===== src/rtl/uart_pkg.sv =====
// uart_pkg: shared UART definitions used by the receive and transmit sides.
// Provides the byte-FSM state encoding and the clocks-per-bit helper.
package uart_pkg;

    localparam logic [1:0] ST_IDLE  = 2'd0;
    localparam logic [1:0] ST_START = 2'd1;
    localparam logic [1:0] ST_DATA  = 2'd2;
    localparam logic [1:0] ST_STOP  = 2'd3;

    function automatic int clks_per_bit(
        input int clk_freq,
        input int baud
    );
        return clk_freq / baud;
    endfunction

endpackage


===== src/rtl/uart_rx_byte.sv =====
// uart_rx_byte: 8N1 byte receiver with input synchronizer and bit timing.
// Ports: clk, rst_n, rxd in; byte_data, byte_valid, byte_err, start_edge, idle out.
module uart_rx_byte
    import uart_pkg::*;
#(
    parameter int CLK_FREQ = 50000000,
    parameter int BAUD     = 115200
) (
    input  logic       clk,
    input  logic       rst_n,
    input  logic       rxd,
    output logic [7:0] byte_data,
    output logic       byte_valid,
    output logic       byte_err,
    output logic       start_edge,
    output logic       idle
);

    localparam int CPB = clks_per_bit(CLK_FREQ, BAUD);
    localparam int CW  = (CPB > 1) ? $clog2(CPB) : 1;

    localparam logic [CW-1:0] HALF = CW'(CPB / 2);
    localparam logic [CW-1:0] LAST = CW'(CPB - 1);

    logic          rx_meta;
    logic          rx_sync;
    logic          rx_prev;
    logic [1:0]    state;
    logic [CW-1:0] cnt;
    logic [2:0]    bit_idx;
    logic [7:0]    shreg;

    assign idle       = (state == ST_IDLE);
    assign start_edge = idle & rx_prev & ~rx_sync;
    assign byte_data  = shreg;

    // Line idles high, so the synchronizer resets to 1 to avoid a
    // spurious start edge coming out of reset.
    always_ff @(posedge clk or negedge rst_n) begin
        if (!rst_n) begin
            rx_meta <= 1'b1;
            rx_sync <= 1'b1;
            rx_prev <= 1'b1;
        end else begin
            rx_meta <= rxd;
            rx_sync <= rx_meta;
            rx_prev <= rx_sync;
        end
    end

    always_ff @(posedge clk or negedge rst_n) begin
        if (!rst_n) begin
            state      <= ST_IDLE;
            cnt        <= '0;
            bit_idx    <= '0;
            shreg      <= '0;
            byte_valid <= 1'b0;
            byte_err   <= 1'b0;
        end else begin
            byte_valid <= 1'b0;
            byte_err   <= 1'b0;
            case (state)
                ST_IDLE: begin
                    if (start_edge) begin
                        state <= ST_START;
                        cnt   <= '0;
                    end
                end
                ST_START: begin
                    if (cnt == HALF) begin
                        cnt     <= '0;
                        bit_idx <= '0;
                        if (rx_sync) begin
                            state    <= ST_IDLE;
                            byte_err <= 1'b1;
                        end else begin
                            state <= ST_DATA;
                        end
                    end else begin
                        cnt <= cnt + 1'b1;
                    end
                end
                ST_DATA: begin
                    if (cnt == LAST) begin
                        cnt   <= '0;
                        shreg <= {rx_sync, shreg[7:1]};
                        if (bit_idx == 3'd7) begin
                            state <= ST_STOP;
                        end else begin
                            bit_idx <= bit_idx + 1'b1;
                        end
                    end else begin
                        cnt <= cnt + 1'b1;
                    end
                end
                ST_STOP: begin
                    if (cnt == LAST) begin
                        cnt   <= '0;
                        state <= ST_IDLE;
                        if (rx_sync) begin
                            byte_valid <= 1'b1;
                        end else begin
                            byte_err <= 1'b1;
                        end
                    end else begin
                        cnt <= cnt + 1'b1;
                    end
                end
                default: state <= ST_IDLE;
            endcase
        end
    end

endmodule


===== src/rtl/uart_rx_deser64.sv =====
// uart_rx_deser64: assembles eight received UART bytes into a 64-bit word.
// Ports: clk, rst_n, uart_rxd in; data_64, data_valid, frame_err out.
module uart_rx_deser64
    import uart_pkg::*;
#(
    parameter int CLK_FREQ     = 50000000,
    parameter int BAUD         = 115200,
    parameter int TIMEOUT_BITS = 16
) (
    input  logic        clk,
    input  logic        rst_n,
    input  logic        uart_rxd,
    output logic [63:0] data_64,
    output logic        data_valid,
    output logic        frame_err
);

    localparam int CPB     = clks_per_bit(CLK_FREQ, BAUD);
    localparam int TO_CLKS = TIMEOUT_BITS * CPB;
    localparam int TW      = $clog2(TO_CLKS + 1);

    localparam logic [TW-1:0] TO_LAST = TW'(TO_CLKS - 1);

    logic [7:0]    byte_data;
    logic          byte_valid;
    logic          byte_err;
    logic          start_edge;
    logic          rx_idle;
    logic [2:0]    byte_cnt;
    logic [63:0]   asm_word;
    logic [TW-1:0] to_cnt;
    logic          timeout_hit;

    uart_rx_byte #(
        .CLK_FREQ (CLK_FREQ),
        .BAUD     (BAUD)
    ) u_rx_byte (
        .clk        (clk),
        .rst_n      (rst_n),
        .rxd        (uart_rxd),
        .byte_data  (byte_data),
        .byte_valid (byte_valid),
        .byte_err   (byte_err),
        .start_edge (start_edge),
        .idle       (rx_idle)
    );

    // A start edge in the expiry cycle wins, keeping the partial word.
    assign timeout_hit = rx_idle && (byte_cnt != 3'd0) &&
                         !start_edge && (to_cnt == TO_LAST);

    always_ff @(posedge clk or negedge rst_n) begin
        if (!rst_n) begin
            byte_cnt   <= '0;
            asm_word   <= '0;
            to_cnt     <= '0;
            data_64    <= '0;
            data_valid <= 1'b0;
            frame_err  <= 1'b0;
        end else begin
            data_valid <= 1'b0;
            frame_err  <= 1'b0;

            if (byte_valid) begin
                asm_word[{byte_cnt, 3'b000} +: 8] <= byte_data;
                // 3-bit count wraps to 0 after the eighth byte.
                byte_cnt <= byte_cnt + 1'b1;
                if (byte_cnt == 3'd7) begin
                    data_64    <= {byte_data, asm_word[55:0]};
                    data_valid <= 1'b1;
                end
            end else if (byte_err) begin
                byte_cnt  <= '0;
                frame_err <= 1'b1;
            end else if (timeout_hit) begin
                byte_cnt <= '0;
            end

            if (!rx_idle || byte_cnt == 3'd0 ||
                start_edge || timeout_hit) begin
                to_cnt <= '0;
            end else begin
                to_cnt <= to_cnt + 1'b1;
            end
        end
    end

endmodule


===== config.mk =====
export PLATFORM = asap7
export DESIGN_NAME = uart_rx_deser64
export DESIGN_NICKNAME = d
export VERILOG_FILES = /design/src/rtl/uart_pkg.sv /design/src/rtl/uart_rx_byte.sv /design/src/rtl/uart_rx_deser64.sv
export SDC_FILE = /design/constraint.sdc
export NUM_CORES = 1
export LEC_CHECK = 0
export BUFFER_PORTS_ARGS = -buffer_cell BUFx2_ASAP7_75t_R
export CAP_MARGIN = 20
export CORE_MARGIN = 1.5
export CORE_UTILIZATION = 65
export CORNER = BC
export CTS_CLUSTER_SIZE = 25
export DETAILED_ROUTE_END_ITERATION = 16
export HOLD_SLACK_MARGIN = 15.0
export PLACE_DENSITY = 0.89
export SETUP_SLACK_MARGIN = 2.0
export SLEW_MARGIN = 20
export SYNTH_ARGS = -nofsm -noshare
export SYNTH_HDL_FRONTEND = slang
export SYNTH_HIERARCHICAL = 1
export SYNTH_MINIMUM_KEEP_SIZE = 0
export SYNTH_SLANG_ARGS = --single-unit

===== constraint.sdc =====
# times in ps, capacitances in fF
create_clock -name clk -period 399 [get_ports clk]
set_input_delay 119.7 -clock clk [delete_from_list [all_inputs] [get_ports clk]]
set_output_delay 119.7 -clock clk [all_outputs]
set_load 2 [all_outputs]

==> impl_metrics.toml, run 1 <==
[sta]
hold_violations = 0
maxSlewViolCount = 0
tightest_slew_ps = 115.2
post-route-min-period_ps = 275.2
fmax_mhz = 3633
relSlewSlack_pct = 64.00
fin_hold_ws_ps = 28.52
rsz0062_at_grt = "no"
clock_skew_ps = 5.260
setup_viol = 0
tns_ps = 0
final.period_utilization_pct = 68.98

[clock_tree]
cts_setup_buffers = 0
holdBufCountCts = 0
cts_tree = "built"
clock-sinks = 165
clock_latency_ps = 63
cts_buffers = 17
cts_max_path_buffers = 2
clockRootBuffer = "BUFx4"
htree_levels = 4
clk_pin_slew_worst_paths_ps = 12
cts.repair.resized = 0

[layout]
diodes = 0
fin_nets = 909
fin_area_sq_um = 124.8
drive_gt1_share_pct = 25.24
area_growth_pct = 14.39
instances_no_fill = 1013

[synth]
synth_top_area_share_pct = 57.32
synthFlopType = "DFFASRHQNx1"
synth_comb_area_leader = "simple AND/OR/NAND/NOR gates"
ys_seq_area_share_pct = 57.32
synth_compound_area_share_pct = 14.63
syn_area_sq_um = 109.1
synth_cell_types = 38
synthAdderAreaFrac_pct = 0
yosysWarnings = 33
synthTopCellsByArea = "DFFASRHQNx1, OA21x2, NAND2x1"
synth_xor_area_share_pct = 0.8819
synth-simple-area-share_pct = 18.92
synth-async-reset-ratio_pct = 100.0
synth_top_area_cell = "DFFASRHQNx1"
syn_inst = 689
avgSynthCellArea_sq_um = 0.1584
ys_ff_latch = 165

[job]
maxCapViolCount = 0

[worst_setup_path]
worst_setup_path_end_kind = "flip-flop"
critical_path_required_ps = 446
critical_path_class = "reg2reg"
worstPathArrival_ps = 322
crit_chain = "INVx1 > INVx4 > OR4x1 > INVx5 > BUFx6f > OA21x2"
critPathSlowestCell = "OR4x1"
critical_path_peak_fanout = 49
cp-start-kind = "flip-flop"
cpPeakStageDelay_ps = 50

[route]
drc = 0
first_pass_iters = 3
wirelength_mm = 1.795
ant_nets = 0
wl_m3_um = 956
wl_m4_um = 205
drt_iter0_markers = 238
highest_layer = "M5"
vias = 6670
wire_per_inst_um = 1.772
via_per_inst = 6.584
wl_m2_um = 594

[placed_design]
dpl.hpwl_mm = 1.237
placed_area_sq_um = 119.8
place_inst = 981
port_buffers = 68
gp_congestion = 0.5511

[floorplanning]
floorplan.core_area_sq_um = 163.8
rows = 47
die_h_um = 15.96
start_util_pct = 66.63
die_w_um = 15.96
die_area_sq_um = 254.6
num_io_pins = 69

[hold_path]
min-delay-path-class = "reg2reg"

[status]
outcome = "complete, no violations"

[global_routing]
grt_pass1_vias = 5911
grt_pass1_wl_mm = 2.887
gr-total-overflow = 0
grt_usage_pct = 8.834
grt_max_degree = 72

[power_and_ir_drop]
total_power_mw = 1.093
ir_drop_uv = 4390
power_density_nw_per_um2 = 8753
cellLeakagePower_nw = 62.32
==> layout make-up <==
class                           count  area [sq um]
Tap cell                           94         2.741
Clock buffer                       22         4.155
Sequential cell                   165         62.55
Multi-Input combinational cell    392         37.57
Clock inverter                     10        0.8456
Inverter                           93         4.184
Fill cell                         773         38.96
Timing Repair Buffer               72         5.555
Tie cell                          165         7.217
==> cells in the mapped netlist, drive strengths merged (4+ instances only) <==
cell,number
XOR2,5
NOR2,55
INV,93
AND4,7
OR2,7
OR3,18
DFFASRHQN,165
OAI21,12
AND2,17
AO21,56
OA21,78
OA211,4
NAND2,89
AND3,21
BUF,37
OR4,8
AOI21,4
==> routing by layer <==
metal,vias to the layer above,global-route usage [%]
M7,-,0
M3,468,18.52
M5,0,1.872
M2,3673,20.50
M4,62,2.326
M6,0,0
M1,2467,-
==> flip-flops by register name (all words and copies together), names as in the netlist <==
signal / count
u_rx_byte/state: 2
to_cnt: 13
u_rx_byte/rx_sync: 1
frame_err: 1
u_rx_byte/rx_prev: 1
u_rx_byte/cnt: 9
data_valid: 1
u_rx_byte/rx_meta: 1
data_64: 64
u_rx_byte/byte_valid: 1
u_rx_byte/bit_idx: 3
asm_word: 56
u_rx_byte/byte_err: 1
byte_cnt: 3
u_rx_byte/byte_data: 8
==> where the power goes <==
group	internal, mW	total, mW	switching (mW)	leakage [nW]
Clock	0.302	0.543	0.241	4.52
Combinational	0.0636	0.145	0.0809	41.3
Sequential	0.372	0.405	0.0321	16.5
Total	0.738	1.09	0.354	62.3
==> path summary, 6_finish.rpt <==
path / from / end / slack (ps) / cells past startpoint
min in group asynchronous: rst_n / data_64[45] / 70 / 1
max in group asynchronous: rst_n / asm_word[21] / 249 / 2
max: u_rx_byte/byte_valid / data_64[48] / 124 / 6
min reg2reg: u_rx_byte/rx_meta / u_rx_byte/rx_sync / 29 / 1
max reg2reg: u_rx_byte/byte_valid / data_64[48] / 124 / 6
min: u_rx_byte/rx_meta / u_rx_byte/rx_sync / 29 / 1
==> cells by family after synthesis <==
group                  count (synthesis)
flip-flops                           165
other                                  2
buffers and inverters                130
AO/OA/AOI/OAI                        159
XOR/XNOR                               6
AND/OR/NAND/NOR                      227
==> cells in the final DEF (no fill, tap or decap), types with 16 or more instances in the layout <==
cell type,instances
BUFx10,16
INVx1,90
NOR2x1,55
TIEHIx1,165
AO21x1,56
OR3x1,16
OA21x2,78
NAND2x1,89
DFFASRHQNx1,165
BUFx2,69
==> critical path, delay by kind of cell (launching register included) <==
kind	cells	cell delay, ps
flip-flops	1	39
AND/OR/NAND/NOR	1	50
AO/OA/AOI/OAI	1	24
buffers and inverters	4	110
==> metrics by stage <==
stage | util, % | worst slack [ps]
2_1_floorplan | - | 199.0
3_3_place_gp | 73.16 | 150.2
3_5_place_dp | 73.16 | 147.8
4_1_cts | 76.21 | 144.6
5_1_grt | 76.21 | 120.5
6_report | 76.21 | 123.8
Note: power is estimated with default switching activity, not from simulation.
==> inputs of run 2 (changes only) <==
--- a/config.mk
+++ b/config.mk
@@ -8,12 +8,12 @@
 export BUFFER_PORTS_ARGS = -buffer_cell BUFx2_ASAP7_75t_R
 export CAP_MARGIN = 20
 export CORE_MARGIN = 1.5
-export CORE_UTILIZATION = 65
+export CORE_UTILIZATION = 60
 export CORNER = BC
 export CTS_CLUSTER_SIZE = 25
 export DETAILED_ROUTE_END_ITERATION = 16
 export HOLD_SLACK_MARGIN = 15.0
-export PLACE_DENSITY = 0.89
+export PLACE_DENSITY = 0.84
 export SETUP_SLACK_MARGIN = 2.0
 export SLEW_MARGIN = 20
 export SYNTH_ARGS = -nofsm -noshare
==> constraint.sdc (replaced) <==
# times in ps, capacitances in fF
create_clock -name clk -period 260 [get_ports clk]
set_input_delay 78 -clock clk [delete_from_list [all_inputs] [get_ports clk]]
set_output_delay 78 -clock clk [all_outputs]
set_load 2 [all_outputs]
==> impl_metrics.toml, run 2 (synthesis results as in run 1) <==
[placed_design]
place_inst = 994
dpl.hpwl_mm = 1.289
port_buffers = 68
gp_congestion = 0.5440

[global_routing]
gr-total-overflow = 0
grt_usage_pct = 8.611
grt_pass1_wl_mm = 3.004
grt_max_degree = 56
grt_pass1_vias = 6188

[layout]
reg_top3 = "data_64 x64, asm_word x56, to_cnt x13"
fillCellCount = 842
final_cell_mix = "DFFASRHQNx1, TIEHIx1, INVx1"
area_growth_pct = 15.61
fin_nets = 920
instances_no_fill = 1028
top_register = "data_64"
diodes = 0
drive_gt1_share_pct = 26.13
largest_register_ffs = 64

[route]
vias = 6648
via_per_inst = 6.467
wirelength_mm = 1.850
drc = 0
drt_iter0_markers = 129
wire_per_inst_um = 1.800
ant_nets = 0
first_pass_iters = 4

[worst_setup_path]
worstPathArrival_ps = 272
path_buf_inv = 1
critical_path_peak_fanout = 16
cpPeakStageDelay_ps = 68
cp-start-kind = "flip-flop"
critical_path_required_ps = 307
cp_top_family = "simple AND/OR/NAND/NOR gates"
critical_path_class = "reg2reg"
critPathSlowestCell = "DFFASRHQNx1"
crit_chain = "INVx2 > AND2x2 > AND3x1 > NAND2x1 > OA21x2"
worst_setup_path_end_kind = "flip-flop"

[sta]
post-route-min-period_ps = 225.1
tns_ps = 0
setup_viol = 0
clock_skew_ps = 5.764
rsz0062_at_grt = "no"
fmax_mhz = 4443
final.period_utilization_pct = 86.57
tightest_slew_ps = 118.0
hold_violations = 0
relSlewSlack_pct = 63.13
maxSlewViolCount = 0

[status]
outcome = "complete, no violations"

[clock_tree]
clock-sinks = 165
htree_levels = 4
clockRootBuffer = "BUFx4"
clock_latency_ps = 64
clk_pin_slew_worst_paths_ps = 13
cts_max_path_buffers = 2
cts_buffers = 17
cts.repair.resized = 0
cts_tree = "built"

[job]
maxCapViolCount = 0

[floorplanning]
rows = 49
die_h_um = 16.49
die_w_um = 16.49
num_io_pins = 69
start_util_pct = 61.34
die_area_sq_um = 271.8
floorplan.core_area_sq_um = 177.9

[hold_path]
min-delay-path-class = "in2reg"

[power_and_ir_drop]
ir_drop_uv = 5266
cellLeakagePower_nw = 63.72
power_density_nw_per_um2 = 13530
==> run 2: report_power, final <==
part | internal (mW) | total, mW | leakage, nW | switching [mW]
Clock | 0.492 | 0.862 | 4.75 | 0.370
Combinational | 0.0991 | 0.223 | 42.4 | 0.124
Sequential | 0.571 | 0.621 | 16.5 | 0.0495
==> run 2: cell type report <==
cell class                 count  area [sq um]  share of cell area [%]
clock buffer                  23         4.432                   3.514
clock inverter                 9        0.7873                  0.6241
inverter                      93         4.184                   3.317
multi-input combinational    392         37.57                   29.79
sequential                   165         62.55                   49.58
tap                           98         2.858                   2.265
tie                          165         7.217                   5.721
timing repair buffer          83         6.546                   5.190
==> run 2: worst paths after layout <==
kind	start	endpoint	slack (ps)	depth (start not counted)
max in group asynchronous	rst_n	u_rx_byte/rx_prev	162	3
setup / recovery	u_rx_byte/state[1]	u_rx_byte/byte_data[4]	35	5
setup reg to reg	u_rx_byte/state[1]	u_rx_byte/byte_data[4]	35	5
min in group asynchronous	rst_n	data_64[55]	26	2
hold reg to reg	u_rx_byte/rx_meta	u_rx_byte/rx_sync	32	1
hold / removal	uart_rxd	u_rx_byte/rx_meta	26	2
==> run 2: through the flow <==
step | hold slack (ps) | cell area (sq um) | setup WS, ps | power, mW | util (%)
global route | 22.80 | 126.1 | 29.12 | 1.753 | 70.91
CTS | 23.89 | 126.1 | 38.70 | 1.710 | 70.91
floorplan | 30.83 | 116.2 | 59.98 | 0.8317 | -
finish | 25.80 | 126.1 | 34.92 | 1.706 | 70.91
detailed placement | 31.52 | 120.8 | 43.88 | 0.8538 | 67.90
global placement | 31.06 | 120.8 | 45.62 | 0.8520 | 67.90
==> run 2: what timing repair did <==
action                    CTS  global route
hold buffers                2             0
hold endpoints to repair   10             0
setup buffers               0             0
==> run 2: layer usage <==
metal	routed length [um]	vias up	track usage, %
M7	0	-	0
M6	0	0	0
M5	47	0	2.078
M4	206	66	2.593
M3	970	434	17.92
M2	626	3659	19.53
M1	-	2489	-
==> inputs of run 3 (changes only) <==
--- a/config.mk
+++ b/config.mk
@@ -8,13 +8,15 @@
 export BUFFER_PORTS_ARGS = -buffer_cell BUFx2_ASAP7_75t_R
 export CAP_MARGIN = 20
 export CORE_MARGIN = 1.5
-export CORE_UTILIZATION = 60
+export CORE_UTILIZATION = 45
 export CORNER = BC
 export CTS_CLUSTER_SIZE = 25
 export DETAILED_ROUTE_END_ITERATION = 16
 export HOLD_SLACK_MARGIN = 15.0
-export PLACE_DENSITY = 0.84
+export PLACE_DENSITY = 0.67
+export REMOVE_ABC_BUFFERS = 1
 export SETUP_SLACK_MARGIN = 2.0
+export SKIP_CTS_REPAIR_TIMING = 1
 export SLEW_MARGIN = 20
 export SYNTH_ARGS = -nofsm -noshare
 export SYNTH_HDL_FRONTEND = slang
==> impl_metrics.toml, run 3 (synthesis results as in run 1) <==
[power_and_ir_drop]
power_density_nw_per_um2 = 13180
cellLeakagePower_nw = 63.27
ir_drop_uv = 4459
total_power_mw = 1.673

[sta]
final.period_utilization_pct = 86.86
fmax_mhz = 4428
clock_skew_ps = 4.806
tns_ps = 0
maxSlewViolCount = 0
hold_violations = 0
fin_hold_ws_ps = 21.87
setup_ws_ps = 34.18
setup_viol = 0
tightest_slew_ps = 138.3
rsz0062_at_grt = "no"
post-route-min-period_ps = 225.8
relSlewSlack_pct = 56.78

[placed_design]
place_inst = 1007
dp_slack_ps = 41.43
port_buffers = 68
gp_congestion = 0.5188
dpl.hpwl_mm = 1.247

[global_routing]
grt_pass1_wl_mm = 2.912
gr-total-overflow = 0
grt_usage_pct = 6.434
grt_pass1_vias = 5689
busiest_layer = "M2"
grtUsagem2_pct = 15.44
grt_max_degree = 69
grtUsagem3_pct = 12.66
grt_util_m4_pct = 2.021

[layout]
fin_nets = 916
fillCellCount = 1295
area_growth_pct = 16.30
largest_register_ffs = 64
reg_top3 = "data_64 x64, asm_word x56, to_cnt x13"
instances_no_fill = 1040
diodes = 0
drive_gt1_share_pct = 25.81
final_cell_mix = "DFFASRHQNx1, TIEHIx1, INVx1"
top_register = "data_64"

[route]
via_per_inst = 6.174
vias = 6421
wirelength_mm = 1.776
wire_per_inst_um = 1.708
drt_iter0_markers = 203
ant_nets = 0
drc = 0
first_pass_iters = 3

[clock_tree]
cts_max_path_buffers = 2
cts_buffers = 17
clk_pin_slew_worst_paths_ps = 13
clock-sinks = 165
htree_levels = 4
cts_tree = "built"
clockRootBuffer = "BUFx4"
clock_latency_ps = 63

[worst_setup_path]
cp_top_family = "buffers and inverters"
reg2reg_depth = 6
crit_start = "u_rx_byte/byte_valid"
path_buf_inv = 4
cp-start-kind = "flip-flop"
crit_cells = 6
crit_chain = "INVx1 > INVx4 > OR4x1 > INVx5 > BUFx6f > OA21x2"
regToRegSetupSlack_ps = 34
critical_path_required_ps = 308
cpPeakStageDelay_ps = 39
worstSetupEndpoint = "data_64[26]"
timing.rr.start = "u_rx_byte/byte_valid"
worstPathArrival_ps = 274
critical_path_peak_fanout = 43
worst_setup_path_end_kind = "flip-flop"
critical_path_class = "reg2reg"
critPathSlowestCell = "DFFASRHQNx1"
reg2reg_to = "data_64[26]"

[floorplanning]
floorplan.core_area_sq_um = 239.3
num_io_pins = 69
start_util_pct = 45.59
die_h_um = 18.57
die_w_um = 18.57
die_area_sq_um = 344.9
rows = 57

[job]
maxCapViolCount = 0

[hold_path]
min-delay-path-class = "in2async"

[status]
outcome = "complete, no violations"
run 3: cell types whose count changed in the layout (fill, tap and decap cells not counted), sizes merged:
| cell | before | now |
|---|---|---|
| INV | 102 | 104 |
| CKINVDC | 0 | 3 |
| BUF | 106 | 97 |
run 3: per-stage QoR:
step	util, %	instance area, sq um
finish	53.02	126.9
global route	53.02	126.9
CTS	52.99	126.8
detailed placement	50.67	121.3
global placement	50.67	121.3
floorplan	-	111.5
run 3: per-layer routing:
metal	routed length [um]	up-vias
M1	-	2481
M2	730	3596
M3	889	287
M4	119	57
M5	36	0
M6	0	0
M7	0	-
run 3: report_power, final:
part,internal (mW),switching (mW)
registers,0.571,0.0490
logic,0.101,0.123
clock network,0.420,0.409
total,1.09,0.582
run 3: how the worst min path moves through the flow:
stage / from / to / slack, ps
5_1_grt: rst_n / asm_word[42] / 21
4_1_cts: uart_rxd / u_rx_byte/rx_meta / 11
6_report: rst_n / asm_word[42] / 22
2_1_floorplan: u_rx_byte/rx_meta / u_rx_byte/rx_sync / 31
3_3_place_gp: u_rx_byte/rx_meta / u_rx_byte/rx_sync / 31
3_5_place_dp: u_rx_byte/rx_meta / u_rx_byte/rx_sync / 32
run 3: final cells by class:
type                            instances  area, sq um  area share [%]
Multi-Input combinational cell        392        37.57           29.61
Sequential cell                       165        62.55           49.29
Inverter                               93        4.184           3.297
Timing Repair Buffer                   79        6.503           5.124
Tap cell                              114        3.324           2.619
Tie cell                              165        7.217           5.687
Clock inverter                         14        2.012           1.585
Clock buffer                           18        3.543           2.792
